$ cat config.mk
export PLATFORM = ihp-sg13g2
export DESIGN_NAME = serial_subtractor
export DESIGN_NICKNAME = d
export VERILOG_FILES = /design/src/rtl/arith_pkg.sv /design/src/rtl/full_adder.sv /design/src/rtl/serial_subtractor.sv
export SDC_FILE = /design/constraint.sdc
export NUM_CORES = 1
export LEC_CHECK = 0
export BUFFER_PORTS_ARGS = -buffer_cell sg13g2_buf_2
export CAP_MARGIN = 20
export CORE_AREA = 20 20 90 93
export DETAILED_ROUTE_END_ITERATION = 8
export DIE_AREA = 0 0 110 113
export MAX_ROUTING_LAYER = Metal4
export PLACE_DENSITY = 0.59
export SYNTH_ARGS = -nofsm -noshare
export SYNTH_HDL_FRONTEND = slang
export SYNTH_SLANG_ARGS = --single-unit
export TNS_END_PERCENT = 10
$ cat constraint.sdc
create_clock -name clk -period 0.9 [get_ports clk]
set_input_delay 0.135 -clock clk [delete_from_list [all_inputs] [get_ports clk]]
set_output_delay 0.135 -clock clk [all_outputs]
set_load 0.05 [all_outputs]
$ cat src/rtl/arith_pkg.sv
// Shared arithmetic-datapath types and constants for the Nexys2 arith blocks.
package arith_pkg;

    typedef enum logic [1:0] {
        StIdle  = 2'b00,
        StShift = 2'b01,
        StDone  = 2'b10
    } sub_state_t;

    localparam int unsigned ARITH_WIDTH_DEFAULT = 4;

    // Bits needed to count 0..width-1; never narrower than one bit.
    function automatic int unsigned cnt_width(input int unsigned width);
        return (width < 2) ? 1 : $clog2(width);
    endfunction

endpackage

$ cat src/rtl/full_adder.sv
// Single-bit full-adder cell shared by the ripple and serial arithmetic units.
module full_adder (
    input  logic a_i,
    input  logic b_i,
    input  logic c_i,
    output logic s_o,
    output logic c_o
);

    assign s_o = a_i ^ b_i ^ c_i;
    assign c_o = (a_i & b_i) | (c_i & (a_i ^ b_i));

endmodule

$ cat src/rtl/serial_subtractor.sv
// Bit-serial a - b, one bit per clock through one full adder (b inverted, carry seeded to 1).
// Define SERIAL_SUB_OVF_EN to add the registered signed-overflow output ovf_o.
module serial_subtractor
    import arith_pkg::*;
#(
    parameter int unsigned WIDTH = ARITH_WIDTH_DEFAULT
) (
    input  logic             clk,
    input  logic             rst_n,
    input  logic             start_i,
    input  logic [WIDTH-1:0] a_i,
    input  logic [WIDTH-1:0] b_i,
    output logic             busy_o,
    output logic             done_o,
    output logic [WIDTH-1:0] diff_o,
    output logic             borrow_o
`ifdef SERIAL_SUB_OVF_EN
    ,
    output logic             ovf_o
`endif
);

    localparam int unsigned CntW = cnt_width(WIDTH);
    localparam logic [CntW-1:0] CntLast = CntW'(WIDTH - 1);

    sub_state_t       state_q;
    logic [WIDTH-1:0] a_sh_q;
    logic [WIDTH-1:0] b_sh_q;
    logic [WIDTH-1:1] acc_q;
    logic [WIDTH-1:0] acc_d;
    logic [WIDTH-1:0] diff_q;
    logic [CntW-1:0]  cnt_q;
    logic             carry_q;
    logic             borrow_q;
    logic             busy_q;
    logic             done_q;
    logic             sum;
    logic             cout;
`ifdef SERIAL_SUB_OVF_EN
    logic             ovf_q;
`endif

    full_adder u_full_adder (
        .a_i (a_sh_q[0]),
        .b_i (~b_sh_q[0]),
        .c_i (carry_q),
        .s_o (sum),
        .c_o (cout)
    );

    // The LSB of the shifted accumulator is never needed, so only the upper bits are stored.
    assign acc_d = {sum, acc_q};

    always_ff @(posedge clk or negedge rst_n) begin
        if (!rst_n) begin
            state_q  <= StIdle;
            a_sh_q   <= '0;
            b_sh_q   <= '0;
            acc_q    <= '0;
            diff_q   <= '0;
            cnt_q    <= '0;
            carry_q  <= 1'b0;
            borrow_q <= 1'b0;
            busy_q   <= 1'b0;
            done_q   <= 1'b0;
`ifdef SERIAL_SUB_OVF_EN
            ovf_q    <= 1'b0;
`endif
        end else begin
            case (state_q)
                StIdle: begin
                    done_q <= 1'b0;
                    if (start_i) begin
                        a_sh_q  <= a_i;
                        b_sh_q  <= b_i;
                        acc_q   <= '0;
                        carry_q <= 1'b1;
                        cnt_q   <= '0;
                        busy_q  <= 1'b1;
                        state_q <= StShift;
                    end
                end
                StShift: begin
                    a_sh_q  <= a_sh_q >> 1;
                    b_sh_q  <= b_sh_q >> 1;
                    acc_q   <= acc_d[WIDTH-1:1];
                    carry_q <= cout;
                    cnt_q   <= cnt_q + CntW'(1);
                    if (cnt_q == CntLast) begin
                        diff_q   <= acc_d;
                        borrow_q <= ~cout;
`ifdef SERIAL_SUB_OVF_EN
                        // carry_q here is the carry into the MSB stage.
                        ovf_q    <= carry_q ^ cout;
`endif
                        done_q   <= 1'b1;
                        state_q  <= StDone;
                    end
                end
                StDone: begin
                    done_q  <= 1'b0;
                    busy_q  <= 1'b0;
                    state_q <= StIdle;
                end
                default: begin
                    done_q  <= 1'b0;
                    busy_q  <= 1'b0;
                    state_q <= StIdle;
                end
            endcase
        end
    end

    assign busy_o   = busy_q;
    assign done_o   = done_q;
    assign diff_o   = diff_q;
    assign borrow_o = borrow_q;
`ifdef SERIAL_SUB_OVF_EN
    assign ovf_o    = ovf_q;
`endif

endmodule
==> impl_metrics.ini, run 1 <==
[run_status]
run_status = finished clean

[sta]
final.period_utilization_pct = 90.37
post-route-min-period_ns = 0.8133
report.final.setup_viol = 0
timing.setup.tns_ns = 0
whs_ns = 0.1453
tightest_slew_ns = 0.2222
setup_ws_ns = 0.08669
fin_skew_ns = 0.002049
hold_viol = 0
relSlewSlack_pct = 91.14
setup_repair_after_global_routing_missed_its_margin = no
slew_viol_final = 0
number_of_max_fanout_violations_in_the_final_report = 0
timing.fmax_mhz = 1230

[clock_tree]
cts.hold.buffers_added = 0
postCtsSetupRepairBufs = 0
cts_root_buffer = buf_4
cts_tree = done
worst_skew_pair_later_pin_latency_ns = 0.19
cts_repair_resize_count = 0
clock_sink_count = 23
cts-buffers-inserted = 5
clkSlewWorstSetupHoldPaths_ns = 0.04
clk_path_buf_depth = 2
h_tree_depth = 2

[worst_setup_path]
r2r.worst_path.cells = 4
worst_setup_path_startpoint = state_q[0]
cp.arrival_ns = 0.88
end_kind = flop
required_time_of_the_worst_setup_path_ns = 0.96
launch_instance_of_the_worst_register_to_register_path = state_q[0]
ff2ff_setup_slack_ns = 0.09
cp-start-kind = flop
path_class = reg -> reg
rr_endpoint = a_sh_q[2]
crit_path_max_fanout = 7

[synth]
synth_cells = 97
seq_area_frac_synth_pct = 60.13
postSynthRegisterBits = 23
synth_cell_types = 20
avgSynthCellArea_um2 = 19.32
syn-num-nets = 108
netlist_area_um2 = 1874
yosys_warnings = 1

[global_routing]
grt_util_all_layers_pct = 5.498
globalRouteOverflowTotal = 0
grt_start_max_net_pins = 9
first_pass_grt_wire_length_um = 5205
grt_antenna_before_repair = 0
via_count_of_the_first_global_routing_pass = 869

[power_and_ir_drop]
power.static_leakage_nw = 173.9
vdd_drop_max_mv = 10.63
total_power_per_unit_cell_area_nw_per_um2 = 1732

[routing]
routed-via-count = 778
drt-pass1-iter-count = 3
drt-total-wl_um = 3138
vias_per_cell = 6.224
number_of_nets_with_antenna_violations_after_detailed_routing = 0
routedWlPerCell_um = 25.10
first_iter_violations = 55
drcViolationCount = 0

[place]
place_hpwl_um = 2393
place_congestion = 0.6213
pre_cts_setup_slack_ns = 0.1050
numPortBuffers = 17
place_inst = 119

[floorplanning]
die_h_um = 113
io_count = 18
core_region_area_um2 = 4736
die_outline_area_um2 = 12430
placement_rows = 18
starting_density_pct = 39.58
num_tap_cells = 0
die_w_um = 110

[layout]
postLayoutCoreUtil_pct = 45.02
layout-area-overhead-vs-synth_pct = 13.75
fill_cells = 282
num_antenna_cells = 0
layout.cells.non_filler = 125
post_route_cells_drive_above_1_share_pct = 23.20
finalNetCount = 137

[min_path]
hold_path_class = in -> async

[flow_run]
cap_viol_max_count = 0
[cell usage after synthesis]
| cell | instances | area share, % |
|---|---|---|
| nor2b_2 | 2 | 1.4 |
| buf_8 | 1 | 1.3 |
| a22oi_1 | 13 | 7.5 |
| nand2_1 | 5 | 1.9 |
| inv_1 | 6 | 1.7 |
| nand3_1 | 1 | 0.48 |
| xnor2_1 | 1 | 0.77 |
| nor2b_1 | 3 | 1.5 |
| nor2_1 | 5 | 1.9 |
| o21ai_1 | 18 | 8.7 |
| nand2b_2 | 1 | 0.77 |
| or2_1 | 2 | 0.97 |
| a21oi_1 | 3 | 1.5 |
| mux2_1 | 5 | 4.8 |
| xor2_1 | 1 | 0.77 |
| dfrbpq_1 | 23 | 60 |
| inv_4 | 1 | 0.58 |
| a21o_1 | 3 | 2.0 |
| buf_1 | 2 | 0.77 |
| and2_1 | 1 | 0.48 |
[final cells by class]
class	count	area, µm²	area share [%]
multi-input cells	64	665.9	31.23
repair buffers	25	217.7	10.21
flip-flops and latches	23	1127	52.85
clock buffers	5	72.58	3.404
inverters	7	43.55	2.043
clock inverters	1	5.443	0.2553
[power by group]
| part | switching, mW | internal [mW] |
|---|---|---|
| Clock | 0.219 | 0.208 |
| Sequential | 0.193 | 1.97 |
| Combinational | 0.651 | 0.455 |
| Total | 1.06 | 2.63 |
[cell families after synthesis]
family	count (synthesis)	synth area share [%]
AOI/OAI and AO/OA	37	19.73
xor gates and xnor gates	2	1.549
buffers and inverters	10	4.357
muxes	5	4.842
DFF	23	60.13
and+or+nand+nor	20	9.393
[per-layer routing]
| layer | up-vias | wire length, µm | global-route usage (%) |
|---|---|---|---|
| Metal5 | - | 0 | - |
| Metal2 | 352 | 1581 | 9.254 |
| Metal4 | 0 | 31 | 0 |
| Metal3 | 8 | 1525 | 6.753 |
| Metal1 | 418 | - | - |
[registers in the layout, indices dropped and copies added (netlist names)]
register  flops
a_sh_q        4
acc_q         3
b_sh_q        4
borrow_o      1
busy_o        1
carry_q       1
cnt_q         2
diff_o        4
done_o        1
state_q       2
[worst max path at each step]
| stage | endpoint | slack, ns | depth (start not counted) |
|---|---|---|---|
| finish | a_sh_q[2] | 0.09 | 4 |
| global route | a_sh_q[2] | 0.009 | 4 |
| CTS | diff_o[3] | 0.09 | 4 |
| detailed placement | diff_o[1] | 0.10 | 4 |
| global placement | acc_q[2] | 0.13 | 4 |
| floorplan | diff_o[0] | 0.08 | 5 |
[layout by cell type (no fill, tap or decap), drive strengths merged]
master   n
a21o     3
nand2b   1
nor2     5
nor2b    5
a21oi    3
o21ai   18
a22oi   13
xnor2    1
nand3    1
nand2    5
xor2     1
buf     30
mux2     5
inv      8
and2     1
dfrbpq  23
or2      2
[critical path, stage by stage, from the launching register on]
cell and delay [ns]:
dfrbpq_1 0.23, buf_2 0.14, nor2_1 0.16, o21ai_1 0.10, o21ai_1 0.05
[stage by stage]
step | power (mW) | instance area (µm²)
2_1_floorplan | 2.989 | 1874
3_3_place_gp | 3.272 | 2054
3_5_place_dp | 3.300 | 2054
4_1_cts | 3.726 | 2132
5_1_grt | 3.898 | 2132
6_report | 3.693 | 2132
No activity file was read; power rests on OpenSTA's default activity.
==> run 2: changes to the inputs <==
- CORE_AREA: 20 20 90 93 -> 20 20 108 111
- DIE_AREA: 0 0 110 113 -> 0 0 128 131
- PLACE_DENSITY: 0.59 -> 0.4
==> impl_metrics.ini, run 2 (synthesized netlist as in run 1, its figures left out) <==
[layout]
final_cell_mix = 23 x dfrbpq_1, 21 x buf_2, 18 x o21ai_1
post_route_cells_drive_above_1_share_pct = 23.44
num_antenna_cells = 0
finalNetCount = 140
layout.cells.non_filler = 128
layout.cell_area.non_filler_um2 = 2156
layout_commonest_cell = dfrbpq_1
layout-area-overhead-vs-synth_pct = 15.01
postLayoutCoreUtil_pct = 28.23

[routing]
detail_route.wirelength.metal2_um = 1608
drcViolationCount = 0
number_of_nets_with_antenna_violations_after_detailed_routing = 0
vias_per_cell = 6.086
highest_layer = Metal4
metal4_wirelength_um = 40
first_iter_violations = 33
drt-pass1-iter-count = 4
routedWlPerCell_um = 25.98
routed-via-count = 779
routed_wl_metal3_um = 1675
drt-total-wl_um = 3325

[worst_setup_path]
launch_instance_of_the_worst_register_to_register_path = cnt_q[0]
crit_path_max_fanout = 5
path_class = reg -> reg
crit_slowest_cell = dfrbpq_1
end_kind = flop
required_time_of_the_worst_setup_path_ns = 0.97
worstPathCellList = nand2_1 -> or2_1 -> inv_4 -> mux2_1
rr_endpoint = diff_o[2]
slowest_delay_ns = 0.23
ff2ff_setup_slack_ns = 0.08
r2r.worst_path.cells = 4
cp.arrival_ns = 0.89
cp-start-kind = flop

[sta]
tightest_slew_ns = 0.1956
timing.fmax_mhz = 1221
setup_ws_ns = 0.08071
report.final.setup_viol = 0
post-route-min-period_ns = 0.8193
timing.setup.tns_ns = 0
fin_skew_ns = 0.003706
setup_repair_after_global_routing_missed_its_margin = no
final.period_utilization_pct = 91.03
number_of_max_fanout_violations_in_the_final_report = 0
hold_viol = 0
whs_ns = 0.1538
slew_viol_final = 0
relSlewSlack_pct = 92.20

[global_routing]
globalRouteOverflowTotal = 0
grt_start_max_net_pins = 9
first_pass_grt_wire_length_um = 5342
grt_antenna_before_repair = 0
via_count_of_the_first_global_routing_pass = 863
grt_util_all_layers_pct = 3.957

[clock_tree]
cts.hold.buffers_added = 0
postCtsSetupRepairBufs = 0
worst_skew_pair_later_pin_latency_ns = 0.19
clk_path_buf_depth = 2
clock_sink_count = 23
h_tree_depth = 2
cts_root_buffer = buf_4
cts_tree = done
cts_repair_resize_count = 0
clkSlewWorstSetupHoldPaths_ns = 0.04
cts-buffers-inserted = 5

[place]
pre_cts_setup_slack_ns = 0.09032
place_inst = 122
dpl_cell_area_um2 = 2077
place_congestion = 0.6032
place_hpwl_um = 2570
numPortBuffers = 17

[min_path]
hold_path_class = in -> reg
hold_depth = 3
hp-start = a_i[1]
worstHoldEndpoint = a_sh_q[1]

[floorplanning]
num_tap_cells = 0
starting_density_pct = 24.54
die_outline_area_um2 = 16770
die_h_um = 131
io_count = 18
placement_rows = 23
core_region_area_um2 = 7637
die_w_um = 128

[flow_run]
cap_viol_max_count = 0

[power_and_ir_drop]
total_power_mw = 3.706
vdd_drop_max_mv = 10.97
total_power_per_unit_cell_area_nw_per_um2 = 1719
power.static_leakage_nw = 349.5

[run_status]
run_status = finished clean
==> run 2: layout make-up <==
type                            count  area (µm²)
Fill cell                         527        5481
Sequential cell                    23        1127
Multi-Input combinational cell     64       665.9
Timing Repair Buffer               28       241.3
Clock buffer                        5       72.58
Inverter                            7       43.55
Clock inverter                      1       5.443
==> run 2: worst max path at each step <==
stage | start | endpoint | slack, ns | cells past startpoint
after floorplan | state_q[1] | diff_o[0] | 0.08 | 5
after global placement | cnt_q[0] | diff_o[0] | 0.08 | 4
after detailed placement | cnt_q[0] | diff_o[2] | 0.09 | 4
after CTS | state_q[0] | acc_q[1] | 0.07 | 3
after global routing | state_q[0] | acc_q[2] | 0.005 | 4
final | cnt_q[0] | diff_o[2] | 0.08 | 4
==> run 2: worst max-delay path: cells and delay by family (launching register included) <==
| family | cells | cell delay, ns |
|---|---|---|
| and+or+nand+nor | 2 | 0.27 |
| buffers and inverters | 1 | 0.05 |
| muxes | 1 | 0.15 |
| DFF | 1 | 0.23 |
==> run 2: report_power, final <==
| part | internal [mW] | total [mW] | switching [mW] |
|---|---|---|---|
| clock network | 0.208 | 0.417 | 0.209 |
| logic | 0.469 | 1.12 | 0.649 |
| registers | 1.97 | 2.17 | 0.204 |
| total | 2.64 | 3.71 | 1.06 |
==> run 2: layer usage <==
metal,vias up,GRT usage (%)
Metal1,423,-
Metal2,349,6.197
Metal3,7,5.315
Metal4,0,0
Metal5,-,-
==> run 3: changes to the inputs <==
- PLACE_DENSITY: 0.4 -> not set
- PLACE_DENSITY_LB_ADDON: not set -> 0.12
- SETUP_SLACK_MARGIN: not set -> 0.02
==> impl_metrics.ini, run 3 (synthesized netlist as in run 1, its figures left out) <==
[layout]
postLayoutCoreUtil_pct = 28.39
post_route_cells_drive_above_1_share_pct = 24.41
final_cell_mix = 23 x dfrbpq_1, 19 x buf_2, 18 x o21ai_1
layout.cells.non_filler = 127
fill_cells = 528
layout-area-overhead-vs-synth_pct = 15.68
layout.cell_area.non_filler_um2 = 2168
layout_commonest_cell = dfrbpq_1
finalNetCount = 139
num_antenna_cells = 0

[worst_setup_path]
worstPathBufferInverterCount = 1
cp.arrival_ns = 0.89
slowest_delay_ns = 0.24
worst_path_dominant_cell_family = simple AND/OR/NAND/NOR gates
crit_path_max_fanout = 5
worstPathCellList = nand2_1 -> or2_1 -> inv_4 -> mux2_1
crit_slowest_cell = dfrbpq_1
end_kind = flop
cp-start-kind = flop
required_time_of_the_worst_setup_path_ns = 0.98
ff2ff_setup_slack_ns = 0.08
path_class = reg -> reg

[clock_tree]
cts_tree = done
cts.hold.buffers_added = 0
cts-buffers-inserted = 5
clk_path_buf_depth = 2
postCtsSetupRepairBufs = 0
h_tree_depth = 2
clkSlewWorstSetupHoldPaths_ns = 0.04
cts_root_buffer = buf_4
worst_skew_pair_later_pin_latency_ns = 0.19
clock_sink_count = 23

[global_routing]
first_pass_grt_wire_length_um = 5544
globalRouteOverflowTotal = 0
grt_start_max_net_pins = 9
grt_util_all_layers_pct = 4.225
via_count_of_the_first_global_routing_pass = 882
grt_antenna_before_repair = 0

[floorplanning]
num_tap_cells = 0
io_count = 18
core_region_area_um2 = 7637
starting_density_pct = 24.54
die_outline_area_um2 = 16770
placement_rows = 23
die_h_um = 131
die_w_um = 128

[sta]
timing.fmax_mhz = 1224
relSlewSlack_pct = 91.25
tightest_slew_ns = 0.2193
number_of_max_fanout_violations_in_the_final_report = 0
hold_viol = 0
whs_ns = 0.1381
post-route-min-period_ns = 0.8173
setup_repair_after_global_routing_missed_its_margin = no
report.final.setup_viol = 0
slew_viol_final = 0
final.period_utilization_pct = 90.81
setup_ws_ns = 0.08271
fin_skew_ns = 0.005105
timing.setup.tns_ns = 0

[routing]
number_of_nets_with_antenna_violations_after_detailed_routing = 0
routed-via-count = 794
drt-total-wl_um = 3437
vias_per_cell = 6.252
routedWlPerCell_um = 27.06
drcViolationCount = 0
first_iter_violations = 28
drt-pass1-iter-count = 4

[place]
pre_cts_setup_slack_ns = 0.07851
place_congestion = 0.5922
numPortBuffers = 17
place_hpwl_um = 2662
place_inst = 121
dpl_cell_area_um2 = 2083

[power_and_ir_drop]
total_power_mw = 3.749
vdd_drop_max_mv = 8.570
power.static_leakage_nw = 348.9
total_power_per_unit_cell_area_nw_per_um2 = 1729

[flow_run]
cap_viol_max_count = 0

[min_path]
hold_path_class = in -> async

[run_status]
run_status = finished clean
[run 3: cell types whose count changed in the layout (fill, tap and decap cells not counted), sizes merged]
cell / delta
buf: -1
[run 3: repair_timing]
action / in CTS / in global routing
endpoints found under the setup margin: 0 / 3
gates resized for setup: 0 / 2
hold endpoints to repair: 0 / 0
[run 3: area by class of cell]
cell class | count | area, µm² | share of cell area [%]
clock buffers | 5 | 72.58 | 3.347
clock inverters | 1 | 5.443 | 0.2510
inverters | 7 | 43.55 | 2.008
multi-input cells | 64 | 673.1 | 31.05
flip-flops and latches | 23 | 1127 | 51.97
repair buffers | 27 | 246.8 | 11.38
[run 3: path summary, 6_finish.rpt]
check,cells past startpoint,to,from
worst max register to register,4,diff_o[3],cnt_q[0]
worst min register to register,2,done_o,done_o
min in group clk,3,b_sh_q[2],b_i[2]
worst min-delay path,1,acc_q[2],rst_n
max in group asynchronous,2,diff_o[1],rst_n
worst max-delay path,4,diff_o[3],cnt_q[0]
[run 3: per-layer routing]
metal	track usage, %	routed length [µm]	part of all wire [%]
Metal5	-	0	0
Metal4	0	20	0.58
Metal3	5.661	1792	52
Metal2	6.634	1623	47
[run 3: power by group]
group | internal (mW) | switching, mW
Combinational | 0.488 | 0.661
Sequential | 1.97 | 0.207
Clock | 0.208 | 0.218
Total | 2.66 | 1.09
[run 3: worst register-to-register path: cells and delay by family (launching register included)]
kind | cells | stage delay [ns]
and+or+nand+nor | 2 | 0.26
DFF | 1 | 0.24
muxes | 1 | 0.15
buffers and inverters | 1 | 0.05
